--- src/rtl/pipe_pkg.sv ---
// Shared pipeline-control definitions: hazard FSM states, register constants
// and the PC-mux select encoding used by both the PC mux and the hazard unit.
package pipe_pkg;

  typedef enum logic [1:0] {
    ST_RUN      = 2'd0,
    ST_LU_STALL = 2'd1,
    ST_MEM_WAIT = 2'd2
  } hz_state_e;

  localparam logic [4:0] REG_X0 = 5'd0;

  typedef enum logic [1:0] {
    SEL_SEQ    = 2'd0,
    SEL_HOLD   = 2'd1,
    SEL_BRANCH = 2'd2
  } pc_sel_e;

  // Control bundle produced by the hazard unit each cycle.
  typedef struct packed {
    logic stall;
    logic taken;
    logic flush;
    logic bubble;
  } hz_ctrl_t;

  // PC-mux view of the controller outputs; a stall always wins so that the
  // illegal {taken, stall} = 11 combination can never select a branch.
  function automatic pc_sel_e pc_sel(input logic stall, input logic taken);
    pc_sel_e sel;
    sel = SEL_SEQ;
    if (stall) begin
      sel = SEL_HOLD;
    end else if (taken) begin
      sel = SEL_BRANCH;
    end
    return sel;
  endfunction

endpackage

--- src/rtl/pc_hazard_ctrl_sat_counter.sv ---
// Saturating up-counter with synchronous clear; clear beats increment.
module sat_counter #(
  parameter int W = 16
) (
  input  logic         Clk,
  input  logic         Rst_N,
  input  logic         Clr,
  input  logic         Inc,
  output logic [W-1:0] Count
);

  logic [W-1:0] count_q;
  logic [W-1:0] count_d;

  always_comb begin
    count_d = count_q;
    if (Clr) begin
      count_d = '0;
    end else if (Inc && (count_q != {W{1'b1}})) begin
      count_d = count_q + {{(W-1){1'b0}}, 1'b1};
    end
  end

  always_ff @(posedge Clk or negedge Rst_N) begin
    if (!Rst_N) begin
      count_q <= '0;
    end else begin
      count_q <= count_d;
    end
  end

  assign Count = count_q;

endmodule

--- src/rtl/pc_hazard_ctrl.sv ---
// Hazard / PC-select controller: load-use stalls, data-memory freezes and
// EX-stage branch redirects, with saturating stall/flush counters.
module pc_hazard_ctrl
  import pipe_pkg::*;
#(
  parameter int unsigned LOAD_USE_CYCLES = 1,
  parameter int unsigned CNT_W           = 16
) (
  input  logic             Clk,
  input  logic             Rst_N,
  input  logic [4:0]       Id_Rs1,
  input  logic [4:0]       Id_Rs2,
  input  logic             Id_Uses_Rs1,
  input  logic             Id_Uses_Rs2,
  input  logic [4:0]       Ex_Rd,
  input  logic             Ex_Mem_Read,
  input  logic             Ex_Branch_Valid,
  input  logic             Ex_Branch_Cond,
  input  logic             Dmem_Busy,
  input  logic             Perf_Clr,
  output logic             Do_Stall,
  output logic             Is_Branch_Taken,
  output logic             Flush_If_Id,
  output logic             Bubble_Id_Ex,
  output logic [CNT_W-1:0] Stall_Count,
  output logic [CNT_W-1:0] Flush_Count
);

  localparam logic [2:0] LU_INIT = 3'(LOAD_USE_CYCLES - 1);

  hz_state_e  state_q, state_d;
  logic [2:0] lu_cnt_q, lu_cnt_d;
  hz_ctrl_t   ctrl;
  hz_ctrl_t   ctrl_out;
  logic       load_use;
  logic       taken;
  logic       eval_run;

  assign load_use = Ex_Mem_Read && (Ex_Rd != REG_X0) &&
                    ((Id_Uses_Rs1 && (Id_Rs1 == Ex_Rd)) ||
                     (Id_Uses_Rs2 && (Id_Rs2 == Ex_Rd)));
  assign taken    = Ex_Branch_Valid && Ex_Branch_Cond;

  always_comb begin
    ctrl     = '0;
    state_d  = state_q;
    lu_cnt_d = lu_cnt_q;
    eval_run = 1'b0;

    case (state_q)
      ST_LU_STALL: begin
        // EX holds a bubble here, so any branch presented is spurious and ignored.
        ctrl.stall  = 1'b1;
        ctrl.bubble = 1'b1;
        if (!Dmem_Busy) begin
          if (lu_cnt_q <= 3'd1) begin
            state_d  = ST_RUN;
            lu_cnt_d = 3'd0;
          end else begin
            lu_cnt_d = lu_cnt_q - 3'd1;
          end
        end
      end
      ST_MEM_WAIT: begin
        if (Dmem_Busy) begin
          ctrl.stall = 1'b1;
        end else begin
          eval_run = 1'b1;
        end
      end
      default: begin
        eval_run = 1'b1;
      end
    endcase

    // Exit from MEM_WAIT falls through here in the same cycle, so a branch
    // held in EX during the freeze redirects exactly once.
    if (eval_run) begin
      state_d = ST_RUN;
      if (Dmem_Busy) begin
        ctrl.stall = 1'b1;
        state_d    = ST_MEM_WAIT;
      end else if (taken) begin
        ctrl.taken  = 1'b1;
        ctrl.flush  = 1'b1;
        ctrl.bubble = 1'b1;
      end else if (load_use) begin
        ctrl.stall  = 1'b1;
        ctrl.bubble = 1'b1;
        if (LOAD_USE_CYCLES > 1) begin
          state_d  = ST_LU_STALL;
          lu_cnt_d = LU_INIT;
        end
      end
    end
  end

  always_ff @(posedge Clk or negedge Rst_N) begin
    if (!Rst_N) begin
      state_q  <= ST_RUN;
      lu_cnt_q <= 3'd0;
    end else begin
      state_q  <= state_d;
      lu_cnt_q <= lu_cnt_d;
    end
  end

  // Outputs are combinational, so gate them with reset to keep them quiet
  // while Rst_N is low regardless of what the inputs are doing.
  assign ctrl_out        = Rst_N ? ctrl : '0;
  assign Do_Stall        = ctrl_out.stall;
  assign Is_Branch_Taken = ctrl_out.taken;
  assign Flush_If_Id     = ctrl_out.flush;
  assign Bubble_Id_Ex    = ctrl_out.bubble;

  sat_counter #(.W(CNT_W)) u_stall_cnt (
    .Clk   (Clk),
    .Rst_N (Rst_N),
    .Clr   (Perf_Clr),
    .Inc   (ctrl_out.stall),
    .Count (Stall_Count)
  );

  sat_counter #(.W(CNT_W)) u_flush_cnt (
    .Clk   (Clk),
    .Rst_N (Rst_N),
    .Clr   (Perf_Clr),
    .Inc   (ctrl_out.taken),
    .Count (Flush_Count)
  );

endmodule

--- config.mk ---
export PLATFORM = asap7
export DESIGN_NAME = pc_hazard_ctrl
export DESIGN_NICKNAME = d
export VERILOG_FILES = /design/src/rtl/pipe_pkg.sv /design/src/rtl/pc_hazard_ctrl_sat_counter.sv /design/src/rtl/pc_hazard_ctrl.sv
export SDC_FILE = /design/constraint.sdc
export NUM_CORES = 1
export LEC_CHECK = 0
export BUFFER_PORTS_ARGS = -buffer_cell BUFx2_ASAP7_75t_R
export CORE_ASPECT_RATIO = 2
export CORE_UTILIZATION = 40
export CORNER = BC
export DETAILED_ROUTE_END_ITERATION = 12
export GPL_TIMING_DRIVEN = 0
export MAX_ROUTING_LAYER = M5
export SYNTH_ARGS = -nofsm -noshare
export SYNTH_HDL_FRONTEND = slang
export SYNTH_SLANG_ARGS = --single-unit
--- constraint.sdc ---
# times in ps, capacitances in fF
create_clock -name Clk -period 650 [get_ports Clk]
set_input_delay 32.5 -clock Clk [delete_from_list [all_inputs] [get_ports Clk]]
set_output_delay 32.5 -clock Clk [all_outputs]
set_load 5 [all_outputs]
==> impl_metrics.yaml, run 1 <==
finish:
  num_antenna_cells: 0
  instances_no_fill: 409
  nNetsFinal: 342
  drive_gt1_frac: 0.3856
  syn2layout_area_growth_pct: 30.66
clock_network:
  cts_tree: "built"
  cts_buffers: 5
  hold_buffers: 1
  clk_pin_slew_worst_paths_ps: 15
  cts_resized: 0
  cts_htree_levels: 2
  root_buffer: "BUFx4"
  clk_latency_ps: 41
  clock_path_buffers: 2
  clock-sinks: 32
  postCtsSetupBuffers: 0
routing:
  drt-initial-drc-count: 25
  viasPerCell: 5.506
  drcViolationCount: 0
  ant_nets: 0
  dr.pass1.iters: 2
  wire_per_inst_um: 1.482
  num_vias: 2252
  routed_wl_um: 606
synth:
  synth_most_common_cell: "INVx1"
  synth_area_um2: 29.96
  ys_ff_latch: 32
  synth_top_area_frac: 0.4049
  yosys-top-cells-count: "38 x INVx1, 32 x DFFASRHQNx1, 23 x OR3x1, 17 x AND3x1, 17 x XNOR2x2"
  synth_ff_type: "DFFASRHQNx1"
  netlist.top_cell.by_area: "DFFASRHQNx1"
  netlist_top_cells_area: "DFFASRHQNx1 40%, XNOR2x2 9.1%, OR3x1 6.7%"
  synth.avg_cell_area_um2: 0.1362
  synth_cell_types: 26
  ys_async_sr_fraction: 1.000
  seq_area_frac_synth: 0.4049
  syn_inst: 220
  yosysWarningCount: 1
floorplan:
  die_area_um2: 115.6
  num_rows: 45
  coreArea_um2: 73.48
  ios: 60
  initial_core_util: 0.4077
  die_w_um: 8.119
  die_h_um: 14.24
worst_setup_path:
  cp_data_required_time_ps: 677
  r2r_cells: 8
  crit_path_end_kind: "flop"
  worstReg2RegStart: "u_stall_cnt.Count[0]$_DFFE_PN0P_"
  arrival_ps: 287
  crit_path_max_fanout: 10
  r2r-end: "u_stall_cnt.Count[5]$_DFFE_PN0P_"
  r2r_setup_slack_ps: 390
  startpoint_type: "flop"
  critical_path_class: "reg -> reg"
sta:
  slew-limit-headroom: 0.6314
  worst_pin_slew_ps: 118.0
  final.setup.worst_slack_ps: 390.0
  period_share: 0.4000
  finalHoldViolations: 0
  period_needed_ps: 260.0
  fmax_mhz: 3846
  setup-violations-final: 0
  setup_tns_ps: 0
  rsz0062_at_grt: "no"
  slew_violations: 0
  clock_skew_ps: 2.110
grt:
  grt_usage: 0.08805
  grt_max_degree: 37
  grt_pass1_wl_um: 987
  grt-ovfl-total: 0
  grt_pass1_vias: 2235
flow_run:
  cap_violations: 0
placement:
  placedCellCount: 400
  io_buffers: 59
  gp_congestion: 0.5580
  place_hpwl_um: 478.5
  preCtsSetupSlack_ps: 393.0
power:
  power_density_nw_per_um2: 2998
  power_leakage_uw: 0.01958
  vdd_drop_max_v: 0.001085
hold_path:
  hold_path.class: "in -> async"
status:
  status: "complete, no violations"
[per-stage QoR]
step / cell area, um^2 / hold WS [ps] / utilization / power, uW
global route: 39.15 / 10.96 / 0.5327 / 121.2
CTS: 39.15 / 11.16 / 0.5327 / 118.4
detailed placement: 38.24 / 42.61 / 0.5204 / 64.52
finish: 39.15 / 8.563 / 0.5327 / 117.4
global placement: 38.24 / 42.44 / 0.5204 / 64.41
floorplan: 31.32 / 15.60 / - / 56.79
[worst max-delay path, stage by stage (launching register included)]
cell	delay, ps
DFFASRHQNx1	55
OR5x1	34
BUFx3	19
OR4x1	33
OAI21x1	16
OAI21x1	29
BUFx6f	26
NAND2x1	11
AND3x2	20
[layout by cell type, fill, tap and decap left out, types with 3 or more instances in the layout]
cell	count
OR3x1	23
AO21x1	9
OR2x2	4
OR5x1	5
AND2x2	11
BUFx4	5
NAND2x1	8
NOR2x1	7
AND3x2	5
BUFx2	67
AND3x1	17
XNOR2x2	17
DFFASRHQNx1	32
AND4x1	3
INVx1	38
OAI21x1	8
AO31x2	6
OR4x1	9
TIEHIx1	32
[cell type report]
cell class / instances / area (um^2)
Fill cell: 440 / 34.34
Multi-Input combinational cell: 141 / 15.44
Sequential cell: 32 / 12.13
Timing Repair Buffer: 60 / 4.374
Tap cell: 90 / 2.624
Inverter: 38 / 1.662
Tie cell: 32 / 1.400
Clock buffer: 8 / 0.8311
Buffer: 8 / 0.6853
[cells by family (layout without fill, tap and decap cells)]
| kind of cell | count (synthesis) | count (layout) | synth area share |
|---|---|---|---|
| simple gates | 93 | 93 | 0.2871 |
| flops | 32 | 32 | 0.4049 |
| other cells | 1 | 32 | 0.001460 |
| xor+xnor | 17 | 17 | 0.09100 |
| buf+inv | 46 | 114 | 0.07835 |
| compound gates | 31 | 31 | 0.1372 |
[per-layer routing]
layer,GRT usage,routed length (um)
M2,0.1410,238
M3,0.1354,291
M4,0.02700,50
M5,0.02685,25
M6,-,0
M7,-,0
[sequential cells by signal, summed over array words and instances (netlist names)]
signal / flops
u_flush_cnt.Count: 16
u_stall_cnt.Count: 16
[where the power goes]
| part | internal [uW] | switching (uW) | total, uW |
|---|---|---|---|
| sequential | 40.9 | 0.661 | 41.5 |
| clock | 29.2 | 24.8 | 53.9 |
| combinational | 9.94 | 11.9 | 21.9 |
| total | 80.0 | 37.4 | 117 |
[worst max-delay path by stage]
stage / start / to / slack, ps / depth (start not counted)
final: u_stall_cnt.Count[0]$_DFFE_PN0P_ / u_stall_cnt.Count[5]$_DFFE_PN0P_ / 390 / 8
after global routing: u_stall_cnt.Count[0]$_DFFE_PN0P_ / u_stall_cnt.Count[5]$_DFFE_PN0P_ / 381 / 8
after CTS: u_stall_cnt.Count[0]$_DFFE_PN0P_ / u_stall_cnt.Count[5]$_DFFE_PN0P_ / 390 / 8
after detailed placement: u_stall_cnt.Count[0]$_DFFE_PN0P_ / u_stall_cnt.Count[5]$_DFFE_PN0P_ / 393 / 8
after global placement: u_stall_cnt.Count[0]$_DFFE_PN0P_ / u_stall_cnt.Count[5]$_DFFE_PN0P_ / 392 / 8
after floorplan: u_stall_cnt.Count[0]$_DFFE_PN0P_ / u_stall_cnt.Count[5]$_DFFE_PN0P_ / 410 / 8
Power figures use the tool's default switching activity.
==> run 2: changes to the inputs <==
- ABC_AREA: not set -> 1
- clock period: 650 -> 240 ps (I/O delays scaled with it)
==> impl_metrics.yaml, run 2 <==
routing:
  wire_per_inst_um: 1.472
  routed_wl_um: 773
  dr.pass1.iters: 2
  viasPerCell: 5.345
  drcViolationCount: 0
  drt-initial-drc-count: 32
  ant_nets: 0
  num_vias: 2806
floorplan:
  die_h_um: 16.13
  die_area_um2: 146.3
  coreArea_um2: 98.56
  ios: 60
  num_rows: 52
  initial_core_util: 0.4055
  die_w_um: 9.067
synth:
  synth_simple_gate_area_share: 0.3583
  synth_top_area_frac: 0.3035
  yosysWarningCount: 1
  synth_cell_types: 26
  yosys.area_share.adder: 0
  yosys-top-cells-count: "49 x INVx1, 40 x NAND2x1, 34 x NOR2x1, 32 x DFFASRHQNx1, 29 x AOI21x1"
  synth_ff_type: "DFFASRHQNx1"
  synth_compound_area_frac: 0.1974
  ys_async_sr_fraction: 1.000
  synth_most_common_cell: "INVx1"
  netlist_top_cells_area: "DFFASRHQNx1 30%, NAND2x1 8.8%, AOI21x1 8.5%"
  ys_ff_latch: 32
  seq_area_frac_synth: 0.3035
  netlist.top_cell.by_area: "DFFASRHQNx1"
  synth_comb_area_leader: "simple AND/OR/NAND/NOR gates"
  synth_xor_area_frac: 0.06421
  syn_inst: 308
  synth.avg_cell_area_um2: 0.1298
  synth_area_um2: 39.96
hold_path:
  hold_path.class: "in -> async"
sta:
  rsz0062_at_grt: "no"
  worst_pin_slew_ps: 117.9
  fmax_mhz: 4359
  slew-limit-headroom: 0.6315
  setup-violations-final: 0
  slew_violations: 0
  period_share: 0.9559
  clock_skew_ps: 2.041
  finalHoldViolations: 0
  period_needed_ps: 229.4
worst_setup_path:
  startpoint_type: "flop"
  critical_path_class: "reg -> reg"
  r2r_cells: 11
  crit_path_max_fanout: 6
  crit_path_end_kind: "flop"
  worstReg2RegStart: "u_stall_cnt.Count[0]$_DFFE_PN0P_"
  arrival_ps: 257
  cp_data_required_time_ps: 268
  crit_start: "u_stall_cnt.Count[0]$_DFFE_PN0P_"
finish:
  layout_commonest_cell: "BUFx2"
  num_antenna_cells: 0
  final_cell_mix: "68 x BUFx2, 49 x INVx1, 40 x NAND2x1"
  drive_gt1_frac: 0.3183
  syn2layout_area_growth_pct: 28.31
  nNetsFinal: 444
  final.fill_count: 556
  design_area_um2: 51.28
grt:
  grt_max_degree: 36
  grt_pass1_wl_mm: 1.289
  grt_pass1_vias: 2874
  grt-ovfl-total: 0
  grt_usage: 0.09114
clock_network:
  clk_latency_ps: 41
  clock-sinks: 32
  clock_path_buffers: 2
  root_buffer: "BUFx4"
  clk_pin_slew_worst_paths_ps: 16
  cts_buffers: 5
  cts_tree: "built"
  cts_htree_levels: 2
power:
  comb_power_share: 0.350
  netSwitchingFraction: 0.4038
  power_uw: 451.4
  pwr-share-seq: 0.313
  p_int_uw: 269.1
  power_leakage_uw: 0.02676
  power.clock.fraction: 0.337
  net-switching-power_uw: 182.3
  power_density_nw_per_um2: 8803
  vdd_drop_max_v: 0.002888
placement:
  gp_congestion: 0.5545
  place_hpwl_um: 605.9
  place_area_um2: 48.77
  io_buffers: 58
status:
  status: "complete, no violations"
flow_run:
  cap_violations: 0
[run 2: area by class of cell]
type,count,area [um^2],area share
buffer,8,0.6561,0.01279
timing repair buffer,74,5.905,0.1152
inverter,53,2.420,0.04720
multi-input combinational,214,24.90,0.4856
sequential,32,12.13,0.2366
tap,104,3.033,0.05914
clock buffer,8,0.8311,0.01621
tie,32,1.400,0.02730
[run 2: kinds of logic after synthesis]
family          Yosys count
compound gates           71
xor+xnor                 16
buf+inv                  61
flops                    32
other cells               1
simple gates            127
[run 2: routing by layer]
| metal | global-route usage | wire length (um) | vias to the layer above |
|---|---|---|---|
| M7 | - | 0 | - |
| M6 | - | 0 | 0 |
| M5 | 0.02675 | 31 | 0 |
| M4 | 0.02185 | 49 | 29 |
| M3 | 0.1471 | 396 | 95 |
| M2 | 0.1437 | 295 | 1525 |
| M1 | - | - | 1157 |
[run 2: worst paths after layout]
kind	slack (ps)	to
setup / recovery	11	u_stall_cnt.Count[1]$_DFFE_PN0P_
hold / removal	0.7	u_stall_cnt.Count[14]$_DFFE_PN0P_
setup reg to reg	11	u_stall_cnt.Count[1]$_DFFE_PN0P_
hold reg to reg	39	u_flush_cnt.Count[14]$_DFFE_PN0P_
max in group asynchronous	216	u_flush_cnt.Count[2]$_DFFE_PN0P_
min in group Clk	8	u_stall_cnt.Count[14]$_DFFE_PN0P_
[run 2: what timing repair did]
item	4_1_cts	5_1_grt
gates resized for setup	0	0
pin swaps	9	1
hold buffers	1	0
endpoints found under the setup margin	21	12
setup buffers	13	2
endpoints found under the hold margin	32	0
[run 2: stage by stage]
stage	TNS, ps	hold WS [ps]	std cells	utilization	worst slack (ps)
5_1_grt	0	1.797	525	0.5203	1.871
4_1_cts	0	2.474	523	0.5185	6.737
3_5_place_dp	-480.1	36.73	501	0.4948	-32.28
3_3_place_gp	-444.2	36.90	501	0.4948	-30.64
2_1_floorplan	-98.99	-4.904	339	-	-9.256
6_report	0	0.6501	525	0.5203	10.59
[run 2: power by group through the flow]
stage / clock (uW) / sequential, uW / combinational [uW]
floorplan: 0 / 146 / 111
global placement: 0 / 147 / 144
detailed placement: 0 / 147 / 146
CTS: 155 / 142 / 155
global route: 160 / 142 / 166
finish: 152 / 141 / 158
[run 2: critical path, stage by stage, from the launching register on]
cell,delay [ps]
DFFASRHQNx1,50
NOR2x2,17
NAND3x2,18
NOR3x2,16
NAND3x2,17
NOR2x2,19
NAND2x2,16
NOR2x2,13
OAI21x1,12
BUFx6f,18
NAND2x1,8
NAND2x1,8
